===== config.mk =====
export PLATFORM = asap7
export DESIGN_NAME = uart_word_rx
export DESIGN_NICKNAME = d
export VERILOG_FILES = /design/src/rtl/uart_word_pkg.sv /design/src/rtl/uart_word_rx_byte.sv /design/src/rtl/uart_word_rx.sv
export SDC_FILE = /design/constraint.sdc
export NUM_CORES = 1
export LEC_CHECK = 0
export BUFFER_PORTS_ARGS = -buffer_cell BUFx2_ASAP7_75t_R
export CAP_MARGIN = 30
export CORE_MARGIN = 1
export CORE_UTILIZATION = 55
export CORNER = WC
export CTS_BUF_LIST = BUFx8_ASAP7_75t_R
export DETAILED_ROUTE_END_ITERATION = 6
export GPL_ROUTABILITY_DRIVEN = 0
export GPL_TIMING_DRIVEN = 0
export PLACE_DENSITY_LB_ADDON = 0.05
export SLEW_MARGIN = 20
export SYNTH_ARGS = -nofsm -noshare
export SYNTH_HDL_FRONTEND = slang
export SYNTH_SLANG_ARGS = --single-unit

===== constraint.sdc =====
# times in ps, capacitances in fF
create_clock -name CLK -period 1226 [get_ports CLK]
set_input_delay 122.6 -clock CLK [delete_from_list [all_inputs] [get_ports CLK]]
set_output_delay 122.6 -clock CLK [all_outputs]
set_load 2 [all_outputs]

===== src/rtl/uart_word_pkg.sv =====
// Shared constants, byte-FSM state encoding and the parity helper for the
// word-reassembling UART receiver.
package uart_word_pkg;

  localparam logic [1:0] PAR_NONE = 2'd0;
  localparam logic [1:0] PAR_EVEN = 2'd1;
  localparam logic [1:0] PAR_ODD  = 2'd2;

  typedef enum logic [2:0] {
    ST_IDLE   = 3'd0,
    ST_START  = 3'd1,
    ST_DATA   = 3'd2,
    ST_PARITY = 3'd3,
    ST_STOP   = 3'd4
  } rx_state_e;

  // Parity bit a transmitter would send for this data byte.
  function automatic logic calc_parity(input logic [7:0] data, input logic [1:0] mode);
    logic p;
    p = 1'b0;
    case (mode)
      PAR_EVEN: p = ^data;
      PAR_ODD:  p = ~(^data);
      default:  p = 1'b0;
    endcase
    return p;
  endfunction

endpackage


===== src/rtl/uart_word_rx_byte.sv =====
// Single-byte UART deserialiser: input synchroniser, start/data/parity/stop
// FSM. Result strobes are asserted in the stop-bit sample cycle.
module uart_rx_byte
  import uart_word_pkg::*;
#(
  parameter int CLKS_PER_BIT = 434,
  parameter int PARITY       = 1
) (
  input  logic       clk,
  input  logic       rst_n,
  input  logic       rx,
  output logic [7:0] byte_o,
  output logic       byte_valid_o,
  output logic       par_fail_o,
  output logic       frame_fail_o,
  output rx_state_e  state_o
);

  localparam int             CW        = $clog2(CLKS_PER_BIT);
  localparam logic [CW-1:0]  FULL_LAST = CW'(CLKS_PER_BIT - 1);
  localparam logic [CW-1:0]  HALF_LAST = CW'(CLKS_PER_BIT / 2 - 1);
  localparam logic [1:0]     PAR_MODE  = 2'(PARITY);

  logic          rx_meta_q, rx_sync_q, rx_prev_q;
  rx_state_e     state_q, state_d;
  logic [CW-1:0] cnt_q, cnt_d;
  logic [2:0]    bit_q, bit_d;
  logic [7:0]    shift_q, shift_d;
  logic          par_bit_q, par_bit_d;
  logic          fall;
  logic          tick;

  assign fall    = rx_prev_q & ~rx_sync_q;
  assign tick    = (cnt_q == FULL_LAST);
  assign byte_o  = shift_q;
  assign state_o = state_q;

  always_comb begin
    state_d      = state_q;
    cnt_d        = cnt_q;
    bit_d        = bit_q;
    shift_d      = shift_q;
    par_bit_d    = par_bit_q;
    byte_valid_o = 1'b0;
    par_fail_o   = 1'b0;
    frame_fail_o = 1'b0;
    case (state_q)
      ST_IDLE: begin
        cnt_d = '0;
        if (fall) state_d = ST_START;
      end
      ST_START: begin
        if (cnt_q == HALF_LAST) begin
          cnt_d   = '0;
          bit_d   = '0;
          // A line that is high again at mid-start-bit was only a glitch.
          state_d = rx_sync_q ? ST_IDLE : ST_DATA;
        end else begin
          cnt_d = cnt_q + CW'(1);
        end
      end
      ST_DATA: begin
        if (tick) begin
          cnt_d   = '0;
          shift_d = {rx_sync_q, shift_q[7:1]};
          bit_d   = bit_q + 3'd1;
          if (bit_q == 3'd7) state_d = (PAR_MODE != PAR_NONE) ? ST_PARITY : ST_STOP;
        end else begin
          cnt_d = cnt_q + CW'(1);
        end
      end
      ST_PARITY: begin
        if (tick) begin
          cnt_d     = '0;
          par_bit_d = rx_sync_q;
          state_d   = ST_STOP;
        end else begin
          cnt_d = cnt_q + CW'(1);
        end
      end
      ST_STOP: begin
        if (tick) begin
          cnt_d   = '0;
          state_d = ST_IDLE;
          if (rx_sync_q) begin
            byte_valid_o = 1'b1;
            par_fail_o   = (PAR_MODE != PAR_NONE) &&
                           (par_bit_q != calc_parity(shift_q, PAR_MODE));
          end else begin
            frame_fail_o = 1'b1;
          end
        end else begin
          cnt_d = cnt_q + CW'(1);
        end
      end
      default: state_d = ST_IDLE;
    endcase
  end

  always_ff @(posedge clk or negedge rst_n) begin
    if (!rst_n) begin
      rx_meta_q <= 1'b1;
      rx_sync_q <= 1'b1;
      rx_prev_q <= 1'b1;
      state_q   <= ST_IDLE;
      cnt_q     <= '0;
      bit_q     <= '0;
      shift_q   <= '0;
      par_bit_q <= 1'b0;
    end else begin
      rx_meta_q <= rx;
      rx_sync_q <= rx_meta_q;
      rx_prev_q <= rx_sync_q;
      state_q   <= state_d;
      cnt_q     <= cnt_d;
      bit_q     <= bit_d;
      shift_q   <= shift_d;
      par_bit_q <= par_bit_d;
    end
  end

endmodule


===== src/rtl/uart_word_rx.sv =====
// UART receiver packing BYTES_PER_WORD bytes (first byte in the MSBs) into a
// word with ack handshake and overrun flag. UART_RX_TIMEOUT_EN adds a
// partial-word idle timeout.
module uart_word_rx
  import uart_word_pkg::*;
#(
  parameter int CLKS_PER_BIT   = 434,
  parameter int BYTES_PER_WORD = 4,
  parameter int PARITY         = 1,
  parameter int TIMEOUT_BITS   = 20
) (
  input  logic                        CLK,
  input  logic                        CLR,
  input  logic                        Rx,
  input  logic                        Final_Data_Ack,
  output logic [7:0]                  Data_Rx,
  output logic                        Data_Ready,
  output logic [8*BYTES_PER_WORD-1:0] Final_Data,
  output logic                        Final_Data_Ready,
  output logic                        parity_err,
  output logic                        frame_err,
  output logic                        word_drop,
  output logic                        overrun,
  output logic [2:0]                  dbg_state
);

  localparam int           W  = 8 * BYTES_PER_WORD;
  localparam int           BW = $clog2(BYTES_PER_WORD + 1);
  localparam logic [BW-1:0] LAST_CNT = BW'(BYTES_PER_WORD);

  if (CLKS_PER_BIT < 8 || BYTES_PER_WORD < 1 || BYTES_PER_WORD > 16 ||
      PARITY < 0 || PARITY > 2 || TIMEOUT_BITS < 1) begin : g_bad_param
    $error("uart_word_rx: parameter out of range");
  end

  logic [7:0] rx_byte;
  logic       byte_valid, par_fail, frame_fail;
  rx_state_e  byte_state;

  uart_rx_byte #(
    .CLKS_PER_BIT (CLKS_PER_BIT),
    .PARITY       (PARITY)
  ) u_byte (
    .clk          (CLK),
    .rst_n        (CLR),
    .rx           (Rx),
    .byte_o       (rx_byte),
    .byte_valid_o (byte_valid),
    .par_fail_o   (par_fail),
    .frame_fail_o (frame_fail),
    .state_o      (byte_state)
  );

  assign dbg_state = byte_state;

  logic [W-1:0]  word_q, word_d, word_next;
  logic [BW-1:0] cnt_q, cnt_d, cnt_inc;
  logic          pend_q, pend_d, pend_next;
  logic [W-1:0]  final_q, final_d;
  logic          fdr_q, fdr_d;
  logic          perr_q, perr_d;
  logic          ovr_q, ovr_d;
  logic [7:0]    data_rx_q, data_rx_d;
  logic          drdy_q, drdy_d;
  logic          ferr_q, ferr_d;
  logic          wdrop_q, wdrop_d;

`ifdef UART_RX_TIMEOUT_EN
  localparam int           TO_LIMIT = TIMEOUT_BITS * CLKS_PER_BIT;
  localparam int           TW       = $clog2(TO_LIMIT);
  localparam logic [TW-1:0] TO_LAST = TW'(TO_LIMIT - 1);
  logic [TW-1:0] idle_cnt_q, idle_cnt_d;
`endif

  assign cnt_inc   = cnt_q + BW'(1);
  assign word_next = (word_q << 8) | W'(rx_byte);
  assign pend_next = pend_q | par_fail;

  // Handshake: Final_Data_Ready stays high until Final_Data_Ack is sampled
  // with it high; Ack while Final_Data_Ready is low has no effect.
  always_comb begin
    word_d    = word_q;
    cnt_d     = cnt_q;
    pend_d    = pend_q;
    final_d   = final_q;
    fdr_d     = fdr_q;
    perr_d    = perr_q;
    ovr_d     = ovr_q;
    data_rx_d = data_rx_q;
    drdy_d    = byte_valid;
    ferr_d    = frame_fail;
    wdrop_d   = 1'b0;

    if (fdr_q && Final_Data_Ack) begin
      fdr_d = 1'b0;
      ovr_d = 1'b0;
    end

    if (byte_valid) begin
      data_rx_d = rx_byte;
      if (cnt_inc == LAST_CNT) begin
        word_d = '0;
        cnt_d  = '0;
        pend_d = 1'b0;
        if (!fdr_q || Final_Data_Ack) begin
          final_d = word_next;
          perr_d  = pend_next;
          fdr_d   = 1'b1;
        end else begin
          ovr_d = 1'b1;
        end
      end else begin
        word_d = word_next;
        cnt_d  = cnt_inc;
        pend_d = pend_next;
      end
    end else if (frame_fail) begin
      wdrop_d = (cnt_q != '0);
      word_d  = '0;
      cnt_d   = '0;
      pend_d  = 1'b0;
    end

`ifdef UART_RX_TIMEOUT_EN
    idle_cnt_d = '0;
    if (cnt_q != '0 && byte_state == ST_IDLE) begin
      if (idle_cnt_q == TO_LAST) begin
        wdrop_d = 1'b1;
        word_d  = '0;
        cnt_d   = '0;
        pend_d  = 1'b0;
      end else begin
        idle_cnt_d = idle_cnt_q + TW'(1);
      end
    end
`endif
  end

  always_ff @(posedge CLK or negedge CLR) begin
    if (!CLR) begin
      word_q    <= '0;
      cnt_q     <= '0;
      pend_q    <= 1'b0;
      final_q   <= '0;
      fdr_q     <= 1'b0;
      perr_q    <= 1'b0;
      ovr_q     <= 1'b0;
      data_rx_q <= '0;
      drdy_q    <= 1'b0;
      ferr_q    <= 1'b0;
      wdrop_q   <= 1'b0;
    end else begin
      word_q    <= word_d;
      cnt_q     <= cnt_d;
      pend_q    <= pend_d;
      final_q   <= final_d;
      fdr_q     <= fdr_d;
      perr_q    <= perr_d;
      ovr_q     <= ovr_d;
      data_rx_q <= data_rx_d;
      drdy_q    <= drdy_d;
      ferr_q    <= ferr_d;
      wdrop_q   <= wdrop_d;
    end
  end

`ifdef UART_RX_TIMEOUT_EN
  always_ff @(posedge CLK or negedge CLR) begin
    if (!CLR) idle_cnt_q <= '0;
    else      idle_cnt_q <= idle_cnt_d;
  end
`endif

  assign Data_Rx          = data_rx_q;
  assign Data_Ready       = drdy_q;
  assign Final_Data       = final_q;
  assign Final_Data_Ready = fdr_q;
  assign parity_err       = perr_q;
  assign frame_err        = ferr_q;
  assign word_drop        = wdrop_q;
  assign overrun          = ovr_q;

endmodule


==> key figures, run 1 <==
Layout
  – Share of layout cells above drive strength 1: 31.1%
  – Antenna diodes: 0
  – Area occupied by multi-input gates: 27.7 um^2
  – Area Overhead vs Synth: 19.2%
  – Nets: 617
  – Filler cells: 652
  – Reg area: between 30 and 40 um^2
  – Final instance area: 85.3 um^2
  – Most frequent cells in the layout: DFFASRHQNx1, TIEHIx1, BUFx2

STA
  – Fmax achieved: 1920 MHz
  – Final setup violation count: 0
  – Setup_tns: 0 ps
  – Min Tclk post-route: 520 ps
  – Final Hold Vio Count: 0
  – Final worst slack: between 700 and 800 ps
  – Period utilization: 42.4%
  – Layout Skew: 5.01 ps
  – Max-slew violations: 0
  – RSZ-0062 raised after global routing: no
  – Slew headroom: between 60 and 70%
  – Worst-margin pin slew: 105 ps

Clock network
  – CTS Buffer Depth: 2
  – Post-cts gate resize count: 0
  – Worst-skew pair later-pin latency: between 70 and 80 ps
  – H-tree level count: 3
  – CTS Buf Count: 9
  – CTS Root Cell: BUFx8
  – Setup bufs post-CTS: 0
  – CTS tree: done
  – Worst-path clk slew: ~27 ps
  – Hold bufs inserted after CTS: 0
  – Clock Sinks: around 100

Flow run
  – Max-Cap Viols: 0

Synthesis
  – Post-synthesis compound-gate area fraction: 18.4%
  – Main combinational cell family by area after synthesis: compound AO/OA/AOI/OAI gates
  – Synth unique cells: 33
  – Adder-Cell Fraction of Synth Area: 0%
  – Sequential-to-total area share from yosys stat: 53.5%
  – Cell Area, Synth: 71.5 um^2
  – Synth Warn #: 1
  – Synthesized area per cell: 0.160 um^2
  – Cells after Synth: ~450
  – Simple-gate portion of the synthesized area: 18.0%
  – XOR/XNOR Fraction of Synth Area: 2.24%
  – Synth Register Bits: 101

Power
  – Cell-internal power: just under 100 uW
  – Leakage: just under 1 uW
  – Share of power burned in registers: 38.8%
  – Sw power: 48.0 uW
  – Sw Ratio: 32.6%
  – Clock share of power: a little over a third
  – Tot Pwr: 147 uW
  – Worst vdd ir: slightly below 0.9 mV
  – Combinational share of power: 26.1%
  – Power density over the cells: 1730 mW/mm^2

Route
  – DRC: 0
  – Post-DRT Antenna Nets: 0
  – 1st-iter DRT viols: 99
  – Via density per instance: 6.40
  – Routed len/inst: 1.73 um
  – Post-Route WL: 1.21 mm
  – DR pass1 iterations: 4
  – Via count: 4471

Worst setup path
  – CP Launch Type: register
  – Critical path type: register to register
  – WP data arrival: 566 ps
  – CP Data Required Time: between 1000 and 1500 ps
  – Worst Setup End Kind: register
  – Crit Path Max Fanout: 10

Min path
  – HP Class: primary input to async pin

Global routing
  – GRT overflow: 0
  – Global-route wire length before repair: between 2 and 2.5 mm
  – Pin count of the biggest net entering global routing: 49
  – Total Routing Usage GR: approximately 9%
  – Vias in the first global route: 4217

Place
  – Pre-CTS setup slack: about 710 ps
  – Port Buffers: 52
  – Final HPWL DP: 890 um
  – DP Area: slightly above 80 um^2

Die
  – Die Area: 180 um^2
  – Ports: 53
  – Placement row count: 41
  – Die height: 13.4 um
  – Chip Width: 13.4 um
  – Starting density of the core: ~57%
  – CORE AREA: around 130 um^2

Run status
  – Status: finished, final reports clean
[synth_stat cells]
cell type	number	area share, %
OR4x1	3	0.43
OR5x1	2	0.33
OA31x2	3	0.92
OR4x2	2	0.33
NAND3x1	1	0.22
DFFASRHQNx1	101	54
AOI21x1	43	7.0
AND4x1	5	0.71
OAI22x1	26	5.3
OAI21x1	4	0.65
OR3x1	16	2.0
BUFx6f	5	1.0
INVx1	62	3.8
AO22x1	2	0.37
AO21x1	6	0.73
XNOR2x2	9	2.0
AND3x1	11	1.3
NAND2x1	26	3.2
AOI22x1	3	0.61
BUFx2	23	2.3
AND2x2	39	4.8
AND2x4	10	2.0
TIEHIx1	1	0.061
OR5x2	2	0.37
OA33x2	1	0.20
OA21x2	17	2.4
BUFx3	5	0.61
OR2x2	5	0.61
OR2x4	1	0.16
NOR2x1	9	1.1
XOR2x2	1	0.22
AND5x1	3	0.49
AO32x1	1	0.16
[stage by stage]
stage | hold WS, ps | util (%) | std cells
CTS | 34.3 | 67.9 | 699
global route | 30.2 | 67.9 | 699
detailed placement | 69.1 | 66.1 | 684
floorplan | 67.2 | - | 548
finish | 34.7 | 67.9 | 699
global placement | 68.4 | 65.4 | 682
[logic make-up (layout without fill, tap and decap cells)]
family | after synthesis | count (layout)
AOI/OAI and AO/OA | 106 | 106
buffers and inverters | 95 | 164
xor gates and xnor gates | 10 | 10
other | 1 | 101
DFF | 101 | 101
and+or+nand+nor | 135 | 135
[cell type report]
class | instances | area share (%)
inverters | 62 | 3.18
repair buffers | 54 | 5.42
clock buffers | 12 | 2.46
clock inverters | 3 | 0.274
multi-input cells | 251 | 32.4
tie cells | 101 | 5.18
well taps | 82 | 2.80
flip-flops and latches | 101 | 44.9
plain buffers | 33 | 3.33
[critical path, cell delays in order (launching register included)]
cell	delay, ps
DFFASRHQNx1	128
OR2x2	52
OR5x1	77
BUFx6f	37
OR4x2	90
BUFx6f	48
AND2x4	33
AOI21x1	17
[registers in the layout, indices dropped and copies added (netlist names), 3 cells and up]
register	flops
Data_Rx	8
Final_Data	32
cnt_q	3
u_byte.bit_q	3
u_byte.byte_o	8
u_byte.cnt_q	9
u_byte.state_o	3
word_q	24
[per-layer routing]
layer / global-route usage, % / vias up / wire length, um / share of wire, %
M1: - / 1693 / - / -
M5: 2.72 / 0 / 32 / 2.6
M7: 0 / - / 0 / 0
M6: 0 / 0 / 0 / 0
M2: 20.3 / 2520 / 455 / 38
M3: 17.8 / 220 / 624 / 52
M4: 2.18 / 38 / 97 / 8.0
[power groups by stage]
stage                     Sequential [uW]  Clock (uW)  Combinational [uW]
final                                57.2        51.7                38.5
after global routing                 57.3        54.7                40.4
after CTS                            57.2        52.1                38.3
after detailed placement             58.6           0                38.2
after global placement               58.7           0                37.2
after floorplan                      58.4           0                31.7
[path summary, 6_finish.rpt]
path,depth (start not counted),to,slack [ps],from
worst min-delay path,1,u_byte.state_o[0]$_DFFE_PN0P_,35,CLR
min in group CLK,1,u_byte.rx_meta_q$_DFF_PN1_,43,Rx
max in group asynchronous,3,Final_Data[29]$_DFFE_PN0P_,1056,CLR
worst max register to register,7,Final_Data[7]$_DFFE_PN0P_,706,u_byte.cnt_q[5]$_DFFE_PN0P_
worst max-delay path,7,Final_Data[7]$_DFFE_PN0P_,706,u_byte.cnt_q[5]$_DFFE_PN0P_
worst min register to register,1,u_byte.rx_sync_q$_DFF_PN1_,69,u_byte.rx_meta_q$_DFF_PN1_
No activity file was read; power rests on OpenSTA's default activity.
==> run 2, diff against run 1 <==
Clock period 1226 ps to 480 ps, I/O delays scaled along.
==> run 2 against run 1 <==
Net effect: the flow now finishes with violations (negative setup slack); maximum frequency up 6.2%; die area unchanged; sequential power rose to 2.6 times the previous value; clock power up 140%; cell count up 2.3%; routed wire length up 6.4%; critical endpoint is now Final_Data[6]$_DFFE_PN0P_; highest routed layer unchanged.
==> key figures, run 2 (same netlist as run 1, synthesis figures left out) <==
Run status
  – Status: complete, but fails checks (was finished, final reports clean)
  – Failing checks: negative setup slack

STA
  – Slew headroom: 56.4% (was 67.2%)
  – Final worst slack: -9.33 ps (was 706 ps)
  – Fmax achieved: 2040 MHz (was 1920 MHz)
  – RSZ-0062 raised after global routing: yes (was no)
  – Min Tclk post-route: 489 ps (was 520 ps)
  – Final setup violation count: 32 (was 0)
  – Worst-margin pin slew: 139 ps (was 105 ps)
  – Max-slew violations: 0 (unchanged)
  – Period utilization: 102% (was 42.4%)
  – Final Hold Vio Count: 0 (unchanged)
  – Layout Skew: 4.75 ps (was 5.01 ps)

Clock network
  – Worst-path clk slew: 27 ps (about the same)
  – CTS Root Cell: BUFx8 (unchanged)
  – CTS tree: done (unchanged)
  – CTS Buf Count: 9 (unchanged)
  – H-tree level count: 3 (unchanged)
  – Worst-skew pair later-pin latency: 78 ps (about the same)
  – Clock Sinks: 101 (unchanged)
  – CTS Buffer Depth: 2 (unchanged)

Die
  – Ports: 53 (unchanged)
  – Chip Width: 13.4 um (unchanged)
  – CORE AREA: 126 um^2 (unchanged)
  – Die Area: 180 um^2 (unchanged)
  – Placement row count: 41 (unchanged)
  – Starting density of the core: 57.0% (unchanged)
  – Die height: 13.4 um (unchanged)

Worst setup path
  – CP peak stage delay: 111 ps (was 128 ps)
  – Worst Setup End Kind: register (unchanged)
  – Critical path type: register to register (unchanged)
  – CP Launch Type: register (unchanged)
  – Worst path bufs/invs: 2 (unchanged)
  – CP Data Required Time: 526 ps (was 1273 ps)
  – CP top delay family: simple AND/OR/NAND/NOR gates (unchanged)
  – Worst-path cell chain: BUFx3 -> OR2x2 -> OR4x1 -> OR4x2 -> BUFx6f -> AND2x4 -> AOI21x1 (was OR2x2 -> OR5x1 -> BUFx6f -> OR4x2 -> BUFx6f -> AND2x4 -> AOI21x1)
  – Crit-path slowest cell: OR4x2 (was DFFASRHQNx1)
  – WP data arrival: 535 ps (was 566 ps)
  – Crit Path Max Fanout: 7 (was 10)

Layout
  – Nets: 633 (was 617)
  – Antenna diodes: 0 (unchanged)
  – Area Overhead vs Synth: 22.2% (was 19.2%)
  – Post-layout util: 69.6% (was 67.9%)
  – Largest register FFs: 32 (unchanged)
  – Non-filler instance count after layout: 715 (was 699)
  – Final instance area: 87.4 um^2 (was 85.3 um^2)
  – Most frequent cells in the layout: DFFASRHQNx1, TIEHIx1, BUFx2 (unchanged)
  – Share of layout cells above drive strength 1: 32.7% (was 31.1%)

Power
  – Power density over the cells: 4200 mW/mm^2 (was 1730 mW/mm^2)
  – Worst vdd ir: 1.74 mV (was 0.889 mV)
  – Leakage: 1.04 uW (was 0.973 uW)

Route
  – Routed wl M4: 101 um (was 97 um)
  – Post-DRT Antenna Nets: 0 (unchanged)
  – M3 routed WL: 688 um (was 624 um)
  – Via density per instance: 6.40 (about the same)
  – DRC: 0 (unchanged)
  – Routed len/inst: 1.80 um (was 1.73 um)
  – 1st-iter DRT viols: 137 (was 99)
  – M2 wire length: 466 um (was 455 um)
  – Via count: 4576 (was 4471)
  – Post-Route WL: 1.29 mm (was 1.21 mm)
  – DR pass1 iterations: 4 (unchanged)

Place
  – Port Buffers: 52 (unchanged)
  – DP Area: 82.9 um^2 (unchanged)
  – Placed cells: 684 (unchanged)
  – Final HPWL DP: 919 um (was 890 um)

Global routing
  – Vias in the first global route: 4210 (was 4217)
  – Global-route wire length before repair: 2.08 mm (was 2.04 mm)
  – Pin count of the biggest net entering global routing: 49 (unchanged)
  – Total Routing Usage GR: 9.09% (was 8.74%)
  – GRT overflow: 0 (unchanged)

Min path
  – HP Class: primary input to async pin (unchanged)

Flow run
  – Max-Cap Viols: 0 (unchanged)
## run 2: cell count changes in the layout (fill, tap and decap cells not counted)
cell,previous run,this run
INVx4,0,1
INVx1,62,63
INVx3,1,2
BUFx3,5,9
AND2x2,39,25
BUFx2,74,81
INVx5,1,0
BUFx6f,6,11
AND2x4,10,24
BUFx8,12,10
## run 2: report_power, final
group	switching [uW]	total (uW)	internal [uW]	leakage [uW]
clock	63.6	122	58.3	0.0376
sequential	4.31	146	141	0.229
combinational	56.4	99.4	42.2	0.776
total	124	367	242	1.04
## run 2: metal layers
layer / global-route usage (%) / vias up / share of wire [%]
M1: - / 1725 / -
M2: 20.6 / 2569 / 36
M3: 19.0 / 243 / 53
M4: 2.21 / 39 / 7.8
M5: 2.75 / 0 / 2.4
M6: 0 / 0 / 0
M7: 0 / - / 0
## run 2: per-stage QoR
| stage | total power, uW | TNS, ps | worst slack (ps) | hold WS [ps] |
|---|---|---|---|---|
| after detailed placement | 247 | -760 | -26.9 | 47.0 |
| after CTS | 367 | -69.0 | -9.08 | 5.44 |
| after global placement | 244 | -767 | -25.4 | 54.9 |
| after floorplan | 229 | 0 | 2.27 | 5.16 |
| after global routing | 380 | -468 | -17.4 | 1.34 |
| final | 367 | -221 | -9.33 | 6.32 |
## run 2: cell type report
type,count,area (um^2)
clock buffers,10,1.75
plain buffers,32,2.86
inverters,62,2.71
multi-input cells,251,28.5
repair buffers,71,6.20
well taps,82,2.39
flip-flops and latches,101,38.3
tie cells,101,4.42
clock inverters,5,0.335
fillers,679,38.1
## run 2: worst reg2reg max path, stage by stage, from the launching register on
cell and delay, ps:
DFFASRHQNx1 89, BUFx3 43, OR2x2 38, OR4x1 74
OR4x2 111, BUFx6f 53, AND2x4 31, AOI21x1 18
## run 2: final timing paths
kind | from | to | slack, ps | cells after the start
max | u_byte.rx_sync_q$_DFF_PN1_ | Final_Data[6]$_DFFE_PN0P_ | -9 | 7
min | CLR | u_byte.cnt_q[1]$_DFFE_PN0P_ | 6 | 3
max reg2reg | u_byte.rx_sync_q$_DFF_PN1_ | Final_Data[6]$_DFFE_PN0P_ | -9 | 7
min reg2reg | u_byte.rx_meta_q$_DFF_PN1_ | u_byte.rx_sync_q$_DFF_PN1_ | 68 | 1
max in group asynchronous | CLR | u_byte.rx_sync_q$_DFF_PN1_ | 370 | 3
min in group CLK | Final_Data_Ack | overrun$_DFF_PN0_ | 7 | 3
## run 2: timing repair
| item | 4_1_cts | 5_1_grt |
|---|---|---|
| hold buffers | 5 | 0 |
| gates cloned | 1 | 2 |
| gates resized for setup | 5 | 24 |
| endpoints found under the hold margin | 21 | 0 |
| endpoints found under the setup margin | 52 | 56 |
| pin swaps | 2 | 3 |
| setup buffers | 6 | 3 |
==> run 3, diff against run 2 <==
Settings changed: CELL_PAD_IN_SITES_DETAIL_PLACEMENT set to 0, CELL_PAD_IN_SITES_GLOBAL_PLACEMENT set to 1, CORE_UTILIZATION 55 to 50, PLACE_DENSITY_LB_ADDON 0.05 to 0.1.
==> run 3 against run 2 <==
Net effect: register-to-register slack lost 4 ps; cell area grew 0.27%; non-clock buffer count rose by 4; global-route usage is 0.51 points lower; clock power increased by 5%; first-iteration DRC count decreased by 47%; core utilization is 7.8 points lower; critical path depth is 1 higher; largest cell class unchanged; sequential power about the same; combinational power barely moved; the run still ends with negative setup slack unresolved; sequential cell count is the same.
==> key figures, run 3 (same netlist as run 1, synthesis figures left out) <==
Run status
  – Status: complete, but fails checks (unchanged)
  – Failing checks: negative setup slack (unchanged)

STA
  – Slew headroom: 71.7% (was 56.4%)
  – Final worst slack: -13.7 ps (was -9.33 ps)
  – Period utilization: 103% (was 102%)
  – Layout Skew: 5.44 ps (was 4.75 ps)
  – Worst Hold Margin: 9.38 ps (was 6.32 ps)
  – Min Tclk post-route: 494 ps (was 489 ps)
  – Max-slew violations: 0 (unchanged)
  – Final setup violation count: 33 (was 32)
  – Setup_tns: -258 ps (was -221 ps)
  – Fmax achieved: 2030 MHz (was 2040 MHz)
  – RSZ-0062 raised after global routing: yes (unchanged)
  – Final Hold Vio Count: 0 (unchanged)
  – Worst-margin pin slew: 90.4 ps (was 139 ps)

Layout
  – Antenna diodes: 0 (unchanged)
  – Most frequent cells in the layout: DFFASRHQNx1, TIEHIx1, BUFx2 (unchanged)
  – Share of layout cells above drive strength 1: 33.6% (was 32.7%)
  – Area Overhead vs Synth: 22.5% (was 22.2%)
  – Post-layout util: 61.8% (was 69.6%)
  – Largest register FFs: 32 (unchanged)
  – Nets: 637 (was 633)

Route
  – Routed len/inst: 1.81 um (was 1.80 um)
  – DRC: 0 (unchanged)
  – M3 routed WL: 714 um (was 688 um)
  – Via density per instance: 6.44 (was 6.40)
  – 1st-iter DRT viols: 73 (was 137)
  – Routed wl M4: 88 um (was 101 um)
  – Top sig layer: M5 (unchanged)
  – Via count: 4663 (was 4576)
  – Post-DRT Antenna Nets: 0 (unchanged)
  – Post-Route WL: 1.31 mm (was 1.29 mm)
  – DR pass1 iterations: 4 (unchanged)
  – M2 wire length: 471 um (was 466 um)

Power
  – Clock share of power: 34.3% (was 33.2%)
  – Share of power burned in registers: 39.1% (was 39.7%)
  – Cell-internal power: 251 uW (was 242 uW)
  – Combinational share of power: 26.6% (was 27.1%)
  – Leakage: 1.03 uW (was 1.04 uW)
  – Worst vdd ir: 1.71 mV (was 1.74 mV)
  – Power density over the cells: 4260 mW/mm^2 (was 4200 mW/mm^2)
  – Sw power: 121 uW (was 124 uW)
  – Sw Ratio: 32.5% (was 33.9%)

Worst setup path
  – Crit Path Max Fanout: 10 (was 7)
  – Critical path type: register to register (unchanged)
  – CP Launch Type: register (unchanged)
  – Worst Setup End Kind: register (unchanged)
  – Worst r2r src: u_byte.cnt_q[4]$_DFFE_PN0P_ (was u_byte.rx_sync_q$_DFF_PN1_)
  – CP Data Required Time: 526 ps (about the same)
  – Setup slack, reg-to-reg: -14 ps (was -9 ps)
  – WP data arrival: 540 ps (was 535 ps)
  – R2R cell count: 8 (was 7)
  – FF-to-FF End: Final_Data[20]$_DFFE_PN0P_ (was Final_Data[6]$_DFFE_PN0P_)

Clock network
  – CTS Buffer Depth: 2 (unchanged)
  – CTS tree: done (unchanged)
  – Clock Sinks: 101 (unchanged)
  – Worst-path clk slew: 27 ps (about the same)
  – Worst-skew pair later-pin latency: 79 ps (was 78 ps)
  – CTS Buf Count: 9 (unchanged)
  – CTS Root Cell: BUFx8 (unchanged)
  – H-tree level count: 3 (unchanged)

Place
  – Pre-CTS setup slack: -27.1 ps (was -26.9 ps)
  – Final HPWL DP: 918 um (was 919 um)
  – Port Buffers: 52 (unchanged)

Die
  – Chip Width: 14.0 um (was 13.4 um)
  – Placement row count: 44 (was 41)
  – Starting density of the core: 50.5% (was 57.0%)
  – Ports: 53 (unchanged)
  – Die Area: 195 um^2 (was 180 um^2)
  – Die height: 14.0 um (was 13.4 um)
  – CORE AREA: 142 um^2 (was 126 um^2)

Min path
  – Worst Hold Path EP: overrun$_DFF_PN0_
  – Hold_sp: Final_Data_Ack
  – Hold depth: 3
  – HP Class: primary input to register (was primary input to async pin)

Global routing
  – Total Routing Usage GR: 8.58% (was 9.09%)
  – Vias in the first global route: 4410 (was 4210)
  – GRT overflow: 0 (unchanged)
  – Pin count of the biggest net entering global routing: 46 (was 49)
  – Global-route wire length before repair: 2.15 mm (was 2.08 mm)

Flow run
  – Max-Cap Viols: 0 (unchanged)
## run 3: changes by cell type in the layout (fill, tap and decap cells not counted), moves of 2 or more
cell and change:
BUFx8 +2, NAND2x2 +2, AND2x4 -14, BUFx2 +4, NAND2x1 -2, AND2x2 +14
## run 3: layout make-up
class	count	area [um^2]
inverters	62	2.73
flip-flops and latches	101	38.3
tie cells	101	4.42
clock inverters	2	0.117
plain buffers	33	3.18
clock buffers	12	2.10
fillers	752	54.1
multi-input cells	251	27.9
well taps	88	2.57
repair buffers	74	6.31
## run 3: how the worst max path moves through the flow
| stage | startpoint | end | slack, ps | cells after the start |
|---|---|---|---|---|
| floorplan | u_byte.cnt_q[5]$_DFFE_PN0P_ | Final_Data[10]$_DFFE_PN0P_ | 2 | 7 |
| global placement | u_byte.cnt_q[5]$_DFFE_PN0P_ | Final_Data[6]$_DFFE_PN0P_ | -25 | 7 |
| detailed placement | u_byte.cnt_q[5]$_DFFE_PN0P_ | Final_Data[6]$_DFFE_PN0P_ | -27 | 7 |
| CTS | u_byte.cnt_q[4]$_DFFE_PN0P_ | parity_err$_DFFE_PN0P_ | -15 | 8 |
| global route | u_byte.cnt_q[4]$_DFFE_PN0P_ | Final_Data[18]$_DFFE_PN0P_ | -20 | 8 |
| finish | u_byte.cnt_q[4]$_DFFE_PN0P_ | Final_Data[20]$_DFFE_PN0P_ | -14 | 8 |
## run 3: metrics by stage
step | total power, uW | std cells | cell area (um^2)
floorplan | 229 | 548 | 75.9
global placement | 244 | 688 | 82.3
detailed placement | 247 | 690 | 83.2
CTS | 374 | 718 | 86.6
global route | 387 | 724 | 87.7
finish | 373 | 724 | 87.7
## run 3: repair_timing
action	4_1_cts	5_1_grt
setup buffers	8	5
pin swaps	1	1
endpoints found under the hold margin	14	0
gates resized for setup	7	15
hold buffers	5	0
cloned	1	1
endpoints found under the setup margin	52	56
## run 3: worst max-delay path, cell delays in order (launching register included)
cell	delay [ps]
DFFASRHQNx1	97
BUFx6f	36
OR2x2	34
OR5x1	72
BUFx6f	35
OR4x2	87
BUFx6f	44
AND2x2	34
AOI21x1	18
## run 3: routing by layer
layer | vias to the layer above | track usage (%)
M1 | 1732 | -
M4 | 46 | 1.90
M5 | 0 | 2.58
M7 | - | 0
M2 | 2668 | 19.2
M6 | 0 | 0
M3 | 217 | 18.1
## run 3: power groups by stage
stage,logic [uW],clock network (uW),registers [uW]
3_3_place_gp,94.3,0,150
6_report,99.5,128,146
2_1_floorplan,80.0,0,149
4_1_cts,98.4,130,146
3_5_place_dp,97.5,0,149
5_1_grt,105,136,146
